===== config.mk =====
export PLATFORM = ihp-sg13g2
export DESIGN_NAME = lbp_cell_histogram
export DESIGN_NICKNAME = d
export VERILOG_FILES = /design/src/rtl/lbp_cell_histogram.sv
export SDC_FILE = /design/constraint.sdc
export NUM_CORES = 1
export LEC_CHECK = 0
export ABC_AREA = 1
export ABC_CLOCK_PERIOD_IN_PS = 4700
export BUFFER_PORTS_ARGS = -buffer_cell sg13g2_buf_2
export CORE_ASPECT_RATIO = 0.9
export CORE_MARGIN = 30
export CORE_UTILIZATION = 44
export CTS_BUF_LIST = sg13g2_buf_8
export CTS_CLUSTER_DIAMETER = 60
export DETAILED_ROUTE_END_ITERATION = 10
export MAX_ROUTING_LAYER = Metal4
export PLACE_DENSITY_LB_ADDON = 0.25
export SLEW_MARGIN = 0
export SYNTH_ARGS = -nofsm -noshare
export SYNTH_HDL_FRONTEND = slang
export SYNTH_SLANG_ARGS = --single-unit

===== constraint.sdc =====
create_clock -name clock -period 4.7 [get_ports clock]
set_input_delay 0.47 -clock clock [delete_from_list [all_inputs] [get_ports clock]]
set_output_delay 0.47 -clock clock [all_outputs]
set_load 0.02 [all_outputs]

===== src/rtl/lbp_cell_histogram.sv =====
// lbp_cell_histogram
// Builds a 59-bin uniform-LBP histogram for one image cell. Raw 8-bit LBP codes
// are mapped to a bin through a registered LUT, then counted in a saturating
// per-bin counter. After CELL_PIXELS codes the histogram is streamed out over a
// valid/ready handshake, and each bin is zeroed as it is sent, so the next cell
// starts from an empty histogram without a separate clear pass.
//
// state   | meaning
// --------+---------------------------------------------------------------
// S_CLEAR | after reset: zero one bin per cycle, bins 0..58
// S_ACCUM | accept codes until CELL_PIXELS have been taken
// S_DRAIN | no new codes; wait for the last increment to commit
// S_DUMP  | stream bins 0..58, clearing each one on its handshake

module lbp_cell_histogram #(
    parameter int CELL_PIXELS = 64,
    parameter int COUNT_WIDTH = 8
) (
    input  logic                   clock,
    input  logic                   reset,
    input  logic                   code_valid,
    input  logic [7:0]             code_in,
    output logic                   code_ready,
    output logic                   hist_valid,
    input  logic                   hist_ready,
    output logic [5:0]             hist_bin,
    output logic [COUNT_WIDTH-1:0] hist_count,
    output logic                   hist_last,
    output logic                   cell_done,
    output logic                   busy
);

    localparam int                     NUM_BINS   = 59;
    localparam logic [5:0]             LAST_BIN   = 6'd58;
    localparam logic [15:0]            PIX_TARGET = 16'(CELL_PIXELS);
    localparam logic [15:0]            PIX_FINAL  = 16'(CELL_PIXELS - 1);
    localparam logic [COUNT_WIDTH-1:0] COUNT_MAX  = '1;

    // Uniform patterns (at most two circular 0/1 transitions) get bins 1..58 in
    // ascending code order; every other code lands in bin 0.
    typedef logic [255:0][5:0] lut_t;

    function automatic lut_t build_lut();
        lut_t       table_v;
        logic [7:0] code_v;
        int         bin_v;
        table_v = '0;
        bin_v   = 1;
        for (int c = 0; c < 256; c++) begin
            code_v = 8'(c);
            if ($countones(code_v ^ {code_v[0], code_v[7:1]}) <= 2) begin
                table_v[code_v] = 6'(bin_v);
                bin_v++;
            end
        end
        return table_v;
    endfunction

    localparam lut_t UNIFORM_LUT = build_lut();

    typedef enum logic [1:0] {
        S_CLEAR,
        S_ACCUM,
        S_DRAIN,
        S_DUMP
    } state_t;

    state_t                 state_q;
    logic [5:0]             ptr_q;
    logic [15:0]            pix_cnt_q;
    logic                   cell_done_q;

    logic [5:0]             lut_bin_q;
    logic                   lut_valid_q;
    logic [5:0]             inc_bin_q;
    logic                   inc_valid_q;

    logic [COUNT_WIDTH-1:0] bins_q [NUM_BINS];

    logic                   in_dump;
    logic                   accept;
    logic                   dump_fire;
    logic [COUNT_WIDTH-1:0] inc_cur;
    logic [COUNT_WIDTH-1:0] inc_count_d;

    assign in_dump   = (state_q == S_DUMP);
    assign code_ready = (state_q == S_ACCUM) && (pix_cnt_q < PIX_TARGET);
    assign accept    = code_valid && code_ready;
    assign dump_fire = in_dump && hist_ready;

    // Stage-2 read happens in the same cycle as the write, so back-to-back hits
    // on one bin always see the previous increment.
    assign inc_cur     = bins_q[inc_bin_q];
    assign inc_count_d = (inc_cur == COUNT_MAX) ? inc_cur : inc_cur + COUNT_WIDTH'(1);

    assign hist_valid = in_dump;
    assign hist_bin   = in_dump ? ptr_q : 6'd0;
    assign hist_count = in_dump ? bins_q[ptr_q] : '0;
    assign hist_last  = in_dump && (ptr_q == LAST_BIN);
    assign cell_done  = cell_done_q;
    assign busy       = (state_q != S_ACCUM);

    // Two-stage pipeline: registered LUT lookup, then the increment stage.
    // Only the valid bits need a reset; the bin fields are qualified by them.
    always_ff @(posedge clock) begin
        if (reset) begin
            lut_valid_q <= 1'b0;
            inc_valid_q <= 1'b0;
        end else begin
            lut_valid_q <= accept;
            inc_valid_q <= lut_valid_q;
        end
        lut_bin_q <= UNIFORM_LUT[code_in];
        inc_bin_q <= lut_bin_q;
    end

    // Bin storage: clear sweep, clear-on-read, or saturating increment.
    // The FSM guarantees the three never overlap, the priority is only a safeguard.
    always_ff @(posedge clock) begin
        if (!reset) begin
            if (state_q == S_CLEAR) begin
                bins_q[ptr_q] <= '0;
            end else if (dump_fire) begin
                bins_q[ptr_q] <= '0;
            end else if (inc_valid_q) begin
                bins_q[inc_bin_q] <= inc_count_d;
            end
        end
    end

    // Cell sequencing: clear sweep, accumulation, drain and readout.
    always_ff @(posedge clock) begin
        if (reset) begin
            state_q     <= S_CLEAR;
            ptr_q       <= 6'd0;
            pix_cnt_q   <= 16'd0;
            cell_done_q <= 1'b0;
        end else begin
            cell_done_q <= 1'b0;
            case (state_q)
                S_CLEAR: begin
                    if (ptr_q == LAST_BIN) begin
                        state_q <= S_ACCUM;
                        ptr_q   <= 6'd0;
                    end else begin
                        ptr_q <= ptr_q + 6'd1;
                    end
                end
                S_ACCUM: begin
                    if (accept) begin
                        pix_cnt_q <= pix_cnt_q + 16'd1;
                        if (pix_cnt_q == PIX_FINAL) begin
                            state_q <= S_DRAIN;
                        end
                    end
                end
                S_DRAIN: begin
                    // Once stage 1 is empty, the last increment commits on this
                    // same edge, so the dump can start next cycle.
                    if (!lut_valid_q) begin
                        state_q     <= S_DUMP;
                        ptr_q       <= 6'd0;
                        cell_done_q <= 1'b1;
                    end
                end
                S_DUMP: begin
                    if (hist_ready) begin
                        if (ptr_q == LAST_BIN) begin
                            state_q   <= S_ACCUM;
                            ptr_q     <= 6'd0;
                            pix_cnt_q <= 16'd0;
                        end else begin
                            ptr_q <= ptr_q + 6'd1;
                        end
                    end
                end
                default: begin
                    state_q <= S_CLEAR;
                    ptr_q   <= 6'd0;
                end
            endcase
        end
    end

endmodule


Word-level counts from Yosys, hierarchy flattened --
Memory sizes are Yosys's and may differ from the RTL's. A register that Yosys moved wholly into a read port is not among the register bits. Cells that the tools add are included.
Operators by class: $add $sub $neg 3, multiply operators 0, divide/modulo/power cells 0, order comparisons 1, equal/unequal tests 12, shifts and indexed selects 0, multiplexer cells 36, bitwise operators 2, reduce and logical (&&, ||, !) cells 12
Operators by type and width (number):
- $mux 16 | 3
- $mux 6 | 7
- $mux 8 | 4
- $pmux 16 s2 | 1
- $pmux 6 s3 | 1
- $add 16x1->16 const B | 1
- $eq 16x6->1 const B | 1
- $lt 16x7->1 const B | 1
- $mux 1 | 14
- $mux 2 | 5
- $add 8x1->8 const B | 1
- $eq 8x8->1 const B | 1
- $pmux 2 s4 | 1
- $reduce_and 4->1 | 2
- $reduce_or 8->1 | 1
- $add 6x1->6 const B | 1
- $eq 6x6->1 const B | 1
- $ne 2x1->1 const B | 3
- $ne 2x2->1 const B | 3
- $eq 2x2->1 const B | 2
- $logic_and 1x1->1 | 4
- $reduce_and 3->1 | 1
- $reduce_bool 3->1 | 1
- $eq 2x1->1 const B | 1
- other kinds (5) | 5
Storage, ports and cells: register bits after elaboration 33, bits in latches 0, memory bits (writable) 472, memory bits (read-only) 1536, word-level logic and storage cells 75, memories kept 2
Memories:
- (name not given) | words 256, width 6, rd ports 1, clocked after memory_dff 1, write ports 0, line 113 | lut_bin_q <= UNIFORM_LUT[code_in];
- bins_q | words 59, width 8, rd ports 2, clocked after memory_dff 2, write ports 1, line 78 | logic [COUNT_WIDTH-1:0] bins_q [NUM_BINS];

Longest topological paths before layout --
Gate-level depths: netlist of the first run.
word-level depth 8, mapped depth 25, mapped depth without buffers 17

Worst setup path after synthesis of the first run --
OpenSTA, ideal clock, no wires.
kind flip-flop to flip-flop, start point reg inc_bin_q[2], end point mem bins_q[47][5], setup time 0.117 ns, data arrival time 1.874 ns, required time 4.583 ns, slack 2.709 ns, cell stages (with the launch flop) 24, buffers on the path 10, period minus slack after synthesis 1.991 ns, cells stage by stage dfrbpq_1 > buf_16 > inv_4 > buf_16 > buf_16 > buf_16 > buf_16 > buf_8 > a21oi_1 > a22oi_1 > nand2_1 > nand3_1 > a21o_1 > a21oi_1 > nor2b_2 > nor3_2 > nand3_1 > buf_4 > nand2_2 > buf_8 > buf_16 > buf_16 > nand3_1 > nand2_1
On the way: cells in the longest elaborated chain, start to end 1
Ends and longest elaborated chain:
- start: declaration | line 75 | logic [5:0] inc_bin_q;
- start signal: assignment | line 114 | inc_bin_q <= lut_bin_q;
- $mux 6 (no source line)
- end: declaration | line 78
Every way passes these cells.

Worst setup path after layout of the first run --
start point reg inc_bin_q[0], end point mem bins_q[44][0]
Same word-level chain as after synthesis.

==> results.yml, run 1 <==
synth:
  synth_area_per_cell_um2: 13.4
  synthesis.area_mm2: 0.0596
  seq_area_frac_synth_pct: 42.5
  dominant_combinational_cell_family_by_area_after_synthesis: "simple AND/OR/NAND/NOR gates"
  yosysWarnings: 1
  synth-compound-area-share_pct: 15.5
  yosys.cell_types.count: 35
  synth-main-ff-cell: "dfrbpq_1"
  synth_simple_gate_area_share_pct: 29.0
  synthesis_stage_register_bit_count: 517
  multiplexer_share_of_the_synthesized_area_pct: 0.213
  synthesis.instances: 4448
  synth_xor_xnor_area_share_pct: 0.122
sta:
  setup_violations: 0
  timing_worst_slew_pin_value_ns: 0.511
  min_period_ns: 4.00
  fin_setup_tns_ns: 0
  final_max_slew_viol_count: 0
  hold_viol: 0
  final_min_period_over_clock_period_pct: 85.1
  fanout_violations: 1
  setup_repair_after_global_routing_missed_its_margin: "false"
  relative_max_transition_margin_pct: 79.6
  maximum_frequency_from_static_timing_analysis_mhz: 250
  finClkSkew_ns: 0.0209
  worst_slack_setup_final_ns: 0.699
power:
  power.share.sequential_pct: 57.3
  power.switching_fraction_pct: 23.4
  comb_power_share_pct: 14.8
  power.static_leakage_nw: 4570
  total_switching_power_mw: 2.51
  p_clk_share_pct: 27.9
  powerDensity_mw_per_mm2: 166
  max_vdd_drop_mv: 5.10
  cell_internal_pwr_mw: 8.19
worst_setup_path:
  required_ns: 4.97
  r2r_setup_slack_ns: 0.70
  worstSetupStartpointType: "flop"
  crit_path_end_kind: "flop"
  cp_data_arrival_time_ns: 4.27
  largest_driver_fanout_on_the_critical_path: 8
  path_class: "reg -> reg"
run_status:
  run_status: "complete, but fails checks"
  violations: "fanout limit"
cells_and_area:
  diodes: 0
  layout-drive-gt1-share_pct: 3.97
  synthToLayoutAreaGrowth_pct: 8.36
  nNetsFinal: 5210
  num-fill-cells: 8356
  final_util_pct: 47.9
  multiInputGateArea_mm2: 0.0268
  final-seq-area_mm2: 0.0253
clocking:
  cts.htree.levels: 4
  hold_buffers: 0
  clkSlewWorstSetupHoldPaths_ns: 0.03
  cts-root-to-sink-buffers: 3
  insertion_delay_ns: 0.40
  cts_made_buffers: 94
  cts.repair.resized: 0
  tritoncts_clock_tree: "done"
  clockRootBuffer: "buf_8"
  post-cts-setup-buffer-count: 0
  tritoncts_num_sinks: 517
routing:
  drc: 0
  vias_per_cell: 6.17
  ant_nets: 0
  via_count: 32300
  dr.pass1.iters: 6
  drt-wirelength-per-cell_um: 29.1
  wl_metal2_um: 68200
  first_drt_iteration_drcs: 2134
  metal4_length_um: 10100
  finalWirelength_um: 152000
  detailroute.wirelength.metal3_um: 73800
global_routing:
  grt_antenna_before_repair: 0
  grt_pass1_wl_um: 226000
  pin_count_of_the_biggest_net_entering_global_routing: 17
  global_route.usage.total_pct: 14.6
  overall_overflow_remaining_after_global_route: 0
  grt_pass1_vias: 31700
min_path:
  holdCritPathClass: "reg -> reg"
placed_design:
  dp_worst_setup_slack_ns: 0.858
  globalplace.congestion: 0.688
  dpl.hpwl_um: 119000
  port_buffers: 30
die:
  initial_utilization_pct: 44.2
  boundaryPins: 31
  placement_rows: 92
  die_w_um: 448
  die_footprint_mm2: 0.183
  num_tap_cells: 0
  core_region_area_mm2: 0.135
  die_h_um: 409
run:
  max_cap_viol_count: 0
==> stage by stage <==
| stage | cells | area (um^2) | hold slack [ns] | power (mW) |
|---|---|---|---|---|
| floorplan | 4964 | 63400 | 0.184 | 7.46 |
| global placement | 5102 | 61900 | 0.185 | 7.71 |
| detailed placement | 5102 | 61900 | 0.186 | 7.72 |
| CTS | 5235 | 64600 | 0.182 | 10.7 |
| global route | 5235 | 64600 | 0.165 | 11.0 |
| finish | 5235 | 64600 | 0.189 | 10.7 |
==> cell families after synthesis <==
| group | count (synthesis) |
|---|---|
| AO/OA/AOI/OAI | 994 |
| other | 1 |
| multiplexers | 7 |
| buffers and inverters | 774 |
| AND/OR/NAND/NOR | 2150 |
| flip-flops | 517 |
| XOR/XNOR | 5 |
==> cell type report <==
class | count | area share [%]
flip-flops and latches | 517 | 39.2
repair buffers | 521 | 5.97
tie cells | 517 | 5.81
clock inverters | 26 | 0.323
inverters | 391 | 3.35
multi-input cells | 3156 | 41.5
clock buffers | 107 | 3.90
==> final timing paths <==
kind,depth (start not counted),startpoint,end
min reg2reg,0,lut_bin_q[4],inc_bin_q[4]
min,0,lut_bin_q[4],inc_bin_q[4]
max reg2reg,22,inc_bin_q[0],bins_q[44][0]
max,22,inc_bin_q[0],bins_q[44][0]
==> metal layers <==
metal	vias up	global-route usage, %	share of wire (%)
Metal2	14900	23.6	45
Metal4	0	0.611	6.6
Metal5	-	-	0
Metal3	1251	18.4	49
Metal1	16100	-	-
==> critical path: stages (launching register included) <==
cell,delay [ns]
dfrbpq_1,0.46
inv_4,0.17
buf_2,0.20
buf_2,0.16
buf_1,0.14
buf_1,0.17
nor2_1,0.09
nand2_1,0.05
nand2_1,0.05
nand2_1,0.07
nand3_1,0.08
nand3_1,0.14
nand3_1,0.14
nand2_2,0.09
nor2_2,0.11
nand3_1,0.20
nor3_2,0.17
nand3_1,0.36
nand2_2,0.30
buf_1,0.29
buf_1,0.26
nand3_1,0.12
nand2_1,0.05
==> Yosys cell counts (3+ instances only) <==
cell type	instances	share of area (%)
nand2_1	1015	12
nand3_1	698	11
a21oi_1	530	8.1
dfrbpq_1	517	42
o21ai_1	379	5.8
inv_1	373	3.4
nor2_1	276	3.4
buf_1	157	1.9
buf_2	96	1.5
buf_8	78	3.1
nand2b_1	68	1.0
a22oi_1	49	0.89
buf_4	28	0.68
nor3_1	25	0.38
buf_16	24	1.8
nand3b_1	19	0.40
a21o_1	16	0.34
inv_2	16	0.19
nand2_2	14	0.26
a221oi_1	13	0.32
and3_1	11	0.23
a21oi_2	7	0.17
mux2_1	7	0.21
nor2b_1	6	0.091
and2_1	5	0.076
nand4_1	5	0.091
xnor2_1	4	0.097
nor4_1	3	0.055
==> power by group through the flow <==
stage	combinational, mW	sequential (mW)	clock, mW
after floorplan	1.30	6.16	0
after global placement	1.53	6.19	0
after detailed placement	1.54	6.19	0
after CTS	1.54	6.13	3.00
after global routing	1.73	6.13	3.18
final	1.59	6.13	2.98
==> state kept, by name, indices dropped and copies added (netlist names), named ones only <==
signal       count
lut_valid_q      1
inc_bin_q        6
inc_valid_q      1
bins_q         472
cell_done        1
ptr_q            6
state_q          2
pix_cnt_q       16
lut_bin_q        6
==> layout by cell type (no fill, tap or decap), drive strengths merged <==
| master | count |
|---|---|
| nor4 | 3 |
| o21ai | 379 |
| a21oi | 537 |
| a221oi | 13 |
| xnor2 | 4 |
| nor3 | 26 |
| xor2 | 1 |
| inv | 417 |
| and2 | 5 |
| buf | 628 |
| nand2b | 68 |
| mux2 | 7 |
| nor2 | 278 |
| nand2 | 1029 |
| and3 | 11 |
| dfrbpq | 517 |
| a21o | 16 |
| nand3b | 19 |
| or2 | 1 |
| tiehi | 517 |
| nor2b | 7 |
| nand4 | 5 |
| nand3 | 698 |
| a22oi | 49 |
(Power assumes the default switching activity.)
==> run 2, diff against run 1 <==
--- a/config.mk
+++ b/config.mk
@@ -15,8 +15,8 @@
 export CTS_CLUSTER_DIAMETER = 60
 export DETAILED_ROUTE_END_ITERATION = 10
 export MAX_ROUTING_LAYER = Metal4
-export PLACE_DENSITY_LB_ADDON = 0.25
-export SLEW_MARGIN = 0
+export PLACE_DENSITY_LB_ADDON = 0.2
+export SLEW_MARGIN = 20
 export SYNTH_ARGS = -nofsm -noshare
 export SYNTH_HDL_FRONTEND = slang
 export SYNTH_SLANG_ARGS = --single-unit
==> run 2 against run 1 <==
The flow still finishes with violations (fanout limit). Register-to-register slack improved by 0.33 ns. Critical path depth decreased by 2. Final area about the same. Non-clock buffer count increased by 7. Sequential power about the same. Combinational power about the same. Clock-buffer cell count decreased by 5. First-iteration DRC count decreased by 6.2%. Core utilization about the same. Hold slack about the same. Critical path type unchanged. Critical endpoint is now bins_q[51][2]. Largest power group unchanged.
==> results.yml, run 2 (synthesis results as in run 1) <==
run_status:
  run_status: "complete, but fails checks"
  violations: "fanout limit"
placed_design:
  globalplace.congestion: 0.646
  dp_cells: 5109
  port_buffers: 30
  dpl.hpwl_um: 121000
  dp_worst_setup_slack_ns: 1.07
  post_dp_cell_area_mm2: 0.0620
clocking:
  cts.htree.levels: 4
  post-cts-setup-buffer-count: 0
  clockRootBuffer: "buf_8"
  cts-root-to-sink-buffers: 3
  tritoncts_num_sinks: 517
  cts_made_buffers: 96
  clkSlewWorstSetupHoldPaths_ns: 0.03
  insertion_delay_ns: 0.40
  cts.repair.resized: 0
  hold_buffers: 0
  tritoncts_clock_tree: "done"
cells_and_area:
  final-seq-area_mm2: 0.0253
  largest_reg_flops: 472
  layout.cells.most_common: "nand2_1"
  num-fill-cells: 8428
  layout-drive-gt1-share_pct: 4.17
  final_cell_mix: "nand2_1 (1015), nand3_1 (698), a21oi_1 (530)"
  number_of_cells_in_the_finished_layout_apart_from_fillers: 5247
  largest-register: "bins_q"
  final_util_pct: 48.0
  multiInputGateArea_mm2: 0.0268
  nNetsFinal: 5219
  postLayoutCellArea_mm2: 0.0647
  reg_top3: "bins_q: 472 flops, pix_cnt_q: 16 flops"
  synthToLayoutAreaGrowth_pct: 8.47
  diodes: 0
sta:
  relative_max_transition_margin_pct: 82.6
  setup_repair_after_global_routing_missed_its_margin: "false"
  min_period_ns: 3.67
  final_min_period_over_clock_period_pct: 78.2
  final_max_slew_viol_count: 0
  timing_worst_slew_pin_value_ns: 0.436
  setup_violations: 0
  hold_viol: 0
  worst_slack_setup_final_ns: 1.03
  worst_hold_slack_ns: 0.189
  finClkSkew_ns: 0.0181
  fin_setup_tns_ns: 0
  fanout_violations: 1
  maximum_frequency_from_static_timing_analysis_mhz: 272
worst_setup_path:
  path_class: "reg -> reg"
  largest_driver_fanout_on_the_critical_path: 8
  crit_path_end_kind: "flop"
  required_ns: 4.97
  cp_data_arrival_time_ns: 3.94
  worstSetupStartpointType: "flop"
die:
  die_footprint_mm2: 0.183
  initial_utilization_pct: 44.2
  core_region_area_mm2: 0.135
  placement_rows: 92
  die_h_um: 409
  num_tap_cells: 0
  boundaryPins: 31
  die_w_um: 448
global_routing:
  grt_pass1_vias: 31500
  global_route.usage.total_pct: 14.8
  pin_count_of_the_biggest_net_entering_global_routing: 17
  grt_antenna_before_repair: 0
  overall_overflow_remaining_after_global_route: 0
  grt_pass1_wl_um: 228000
routing:
  first_drt_iteration_drcs: 2001
  via_count: 31900
  drt-wirelength-per-cell_um: 29.3
  ant_nets: 0
  dr.pass1.iters: 5
  finalWirelength_um: 154000
  vias_per_cell: 6.08
  drc: 0
run:
  max_cap_viol_count: 0
power:
  powerDensity_mw_per_mm2: 165
  power_mw: 10.7
  power.static_leakage_nw: 4550
  max_vdd_drop_mv: 6.93
min_path:
  holdCritPathClass: "reg -> reg"
[run 2: cell count changes in the layout (fill, tap and decap cells not counted)]
cell	before	now
buf_8	107	102
inv_2	25	33
inv_1	382	381
inv_4	9	7
buf_2	41	46
buf_1	480	482
inv_8	1	6
[run 2: routing by layer]
| metal | share of wire (%) | routed length [um] | track usage [%] | vias to the layer above |
|---|---|---|---|---|
| Metal4 | 4.7 | 7220 | 0.180 | 0 |
| Metal5 | 0 | 0 | - | - |
| Metal1 | - | - | - | 16100 |
| Metal2 | 47 | 71900 | 24.3 | 14800 |
| Metal3 | 49 | 74500 | 18.7 | 1028 |
[run 2: worst paths after layout]
path | from | to | slack (ns) | cells past startpoint
min | lut_bin_q[1] | inc_bin_q[1] | 0.19 | 0
min reg2reg | lut_bin_q[1] | inc_bin_q[1] | 0.19 | 0
max reg2reg | inc_bin_q[2] | bins_q[51][2] | 1.03 | 20
max | inc_bin_q[2] | bins_q[51][2] | 1.03 | 20
[run 2: critical path: stages (launching register included)]
cell and delay (ns):
dfrbpq_1 0.25, buf_1 0.27, buf_1 0.22, buf_1 0.17, buf_1 0.18, nand2_1 0.08
o21ai_1 0.05, nand2_1 0.06, nand3_1 0.05, nand3_1 0.23, nand3_1 0.10, nand3_1 0.12
nand2_2 0.08, nand3_1 0.19, nor3_2 0.17, nand3_1 0.37, nand2_2 0.25, buf_1 0.30
buf_1 0.26, nand3_1 0.11, nand2_1 0.05
[run 2: final cells by class]
cell class / count / share of cell area (%)
Clock buffer: 102 / 3.72
Multi-Input combinational cell: 3156 / 41.4
Inverter: 391 / 3.35
Tie cell: 517 / 5.80
Timing Repair Buffer: 528 / 6.05
Sequential cell: 517 / 39.1
Clock inverter: 36 / 0.510
[run 2: where the power goes]
group	internal, mW	switching, mW
clock network	1.65	1.31
registers	6.08	0.0485
logic	0.412	1.15
==> run 3, diff against run 2 <==
--- a/config.mk
+++ b/config.mk
@@ -6,7 +6,7 @@
 export NUM_CORES = 1
 export LEC_CHECK = 0
 export ABC_AREA = 1
-export ABC_CLOCK_PERIOD_IN_PS = 4700
+export ABC_CLOCK_PERIOD_IN_PS = 3600
 export BUFFER_PORTS_ARGS = -buffer_cell sg13g2_buf_2
 export CORE_ASPECT_RATIO = 0.9
 export CORE_MARGIN = 30
==> constraint.sdc (replaced) <==
create_clock -name clock -period 3.6 [get_ports clock]
set_input_delay 0.36 -clock clock [delete_from_list [all_inputs] [get_ports clock]]
set_output_delay 0.36 -clock clock [all_outputs]
set_load 0.02 [all_outputs]
==> run 3 against run 2 <==
The run still ends with fanout limit unresolved. Largest cell class unchanged. Setup slack got worse by 0.80 ns. Clock power increased by 30%. Power increased by 31%. Fmax increased by 9.0%. Sequential power increased by 31%. Combinational power increased by 36%. Non-clock buffer count increased by 24.
==> results.yml, run 3 (synthesis results as in run 1) <==
sta:
  min_period_ns: 3.37
  worst_hold_slack_ns: 0.144
  fanout_violations: 1
  final_max_slew_viol_count: 0
  relative_max_transition_margin_pct: 78.9
  finClkSkew_ns: 0.0161
  final_min_period_over_clock_period_pct: 93.6
  hold_viol: 0
  setup_repair_after_global_routing_missed_its_margin: "false"
  setup_violations: 0
  fin_setup_tns_ns: 0
  maximum_frequency_from_static_timing_analysis_mhz: 297
  timing_worst_slew_pin_value_ns: 0.530
routing:
  detailroute.wirelength.metal3_um: 75000
  wl_metal2_um: 72700
  drt-wirelength-per-cell_um: 29.6
  via_count: 32500
  vias_per_cell: 6.16
  drc: 0
  first_drt_iteration_drcs: 2201
  finalWirelength_um: 156000
  dr.pass1.iters: 7
  metal4_length_um: 8370
  ant_nets: 0
clocking:
  cts_made_buffers: 95
  clkSlewWorstSetupHoldPaths_ns: 0.04
  tritoncts_clock_tree: "done"
  tritoncts_num_sinks: 517
  cts.htree.levels: 4
  insertion_delay_ns: 0.39
  clockRootBuffer: "buf_8"
  cts-root-to-sink-buffers: 3
  cts.repair.resized: 0
  hold_buffers: 0
cells_and_area:
  multiInputGateArea_mm2: 0.0268
  final_cell_mix: "nand2_1 (1015), nand3_1 (698), a21oi_1 (530)"
  final-seq-area_mm2: 0.0253
  largest_reg_flops: 472
  nNetsFinal: 5242
  diodes: 0
  layout.cells.most_common: "nand2_1"
  layout-drive-gt1-share_pct: 4.92
  reg_top3: "bins_q: 472 flops, pix_cnt_q: 16 flops"
  largest-register: "bins_q"
  num-fill-cells: 8396
  synthToLayoutAreaGrowth_pct: 9.08
run_status:
  violations: "fanout limit"
  run_status: "complete, but fails checks"
die:
  die_w_um: 448
  num_tap_cells: 0
  die_h_um: 409
  die_footprint_mm2: 0.183
  boundaryPins: 31
  initial_utilization_pct: 44.2
  core_region_area_mm2: 0.135
  placement_rows: 92
global_routing:
  grt_pass1_vias: 32000
  overall_overflow_remaining_after_global_route: 0
  pin_count_of_the_biggest_net_entering_global_routing: 17
  global_route.usage.total_pct: 14.9
  grt_pass1_wl_um: 231000
  grt_antenna_before_repair: 0
worst_setup_path:
  required_ns: 3.86
  crit_chain: "buf_2, buf_1, buf_1, nand2_1, nand3_1, nand3_1, nand3_1, nand2_1, nand2_1, nand2_1, nor2b_1, nor2_2, nor2_2, nand3_1, nor3_2, nand3_1, buf_4, nand2_2, buf_8, buf_1, nand3_1, nand2_1"
  largest_driver_fanout_on_the_critical_path: 8
  worstSetupStartpointType: "flop"
  crit_top_cell: "nand3_1"
  cp_data_arrival_time_ns: 3.63
  critPathMaxStageDelay_ns: 0.25
  crit_path_end_kind: "flop"
  timing.critical_path.slowest_stage_cell: "dfrbpq_1"
  path_class: "reg -> reg"
power:
  max_vdd_drop_mv: 8.60
  power.static_leakage_nw: 4550
  powerDensity_mw_per_mm2: 215
placed_design:
  port_buffers: 30
  dpl.hpwl_um: 121000
  globalplace.congestion: 0.686
run:
  max_cap_viol_count: 0
min_path:
  holdCritPathClass: "in -> reg"
run 3: changes by cell type in the layout (fill, tap and decap cells not counted):
cell   before  now
buf_2      46   76
buf_1     482  463
buf_8     102  112
buf_4       0    6
inv_2      33   28
inv_8       6    2
inv_1     381  378
inv_4       7   10
run 3: final timing paths:
kind	startpoint	end	slack [ns]	cells past startpoint
worst max-delay path	inc_bin_q[2]	bins_q[34][2]	0.23	22
worst min-delay path	reset	lut_valid_q	0.14	2
worst max register to register	inc_bin_q[2]	bins_q[34][2]	0.23	22
worst min register to register	lut_bin_q[1]	inc_bin_q[1]	0.19	0
run 3: repair_timing:
| action | CTS | global route |
|---|---|---|
| setup buffers | 0 | 1 |
| endpoints found under the setup margin | 0 | 204 |
| endpoints found under the hold margin | 0 | 0 |
run 3: area by class of cell:
type	count	area share (%)
Sequential cell	517	38.9
Inverter	391	3.33
Clock inverter	27	0.365
Tie cell	517	5.77
Timing Repair Buffer	552	6.61
Multi-Input combinational cell	3156	41.2
Clock buffer	105	3.81
run 3: worst max-delay path, delay by kind of cell, from the launching register on:
| family | cells | cell delay, ns |
|---|---|---|
| buffers and inverters | 6 | 1.14 |
| DFF | 1 | 0.25 |
| and+or+nand+nor | 16 | 1.83 |
run 3: report_power, final:
group	internal (mW)	total (mW)	switching, mW
Clock	2.19	3.87	1.67
Combinational	0.587	2.14	1.55
Sequential	7.93	8.01	0.0729
run 3: metrics by stage:
stage / instance area [um^2] / total power [mW] / utilization, % / setup WS [ns] / cells
floorplan: 63400 / 9.75 / - / 1.61 / 4964
global placement: 62300 / 10.1 / 46.2 / 0.264 / 5132
detailed placement: 62300 / 10.2 / 46.2 / 0.195 / 5132
CTS: 65000 / 14.0 / 48.2 / 0.155 / 5264
global route: 65100 / 14.5 / 48.2 / 0.0311 / 5265
finish: 65100 / 14.0 / 48.2 / 0.230 / 5265
run 3: layer usage:
| metal | global-route usage (%) | up-vias | share of wire (%) |
|---|---|---|---|
| Metal1 | - | 16100 | - |
| Metal2 | 24.8 | 15200 | 47 |
| Metal3 | 18.7 | 1156 | 48 |
| Metal4 | 0.351 | 0 | 5.4 |
| Metal5 | - | - | 0 |
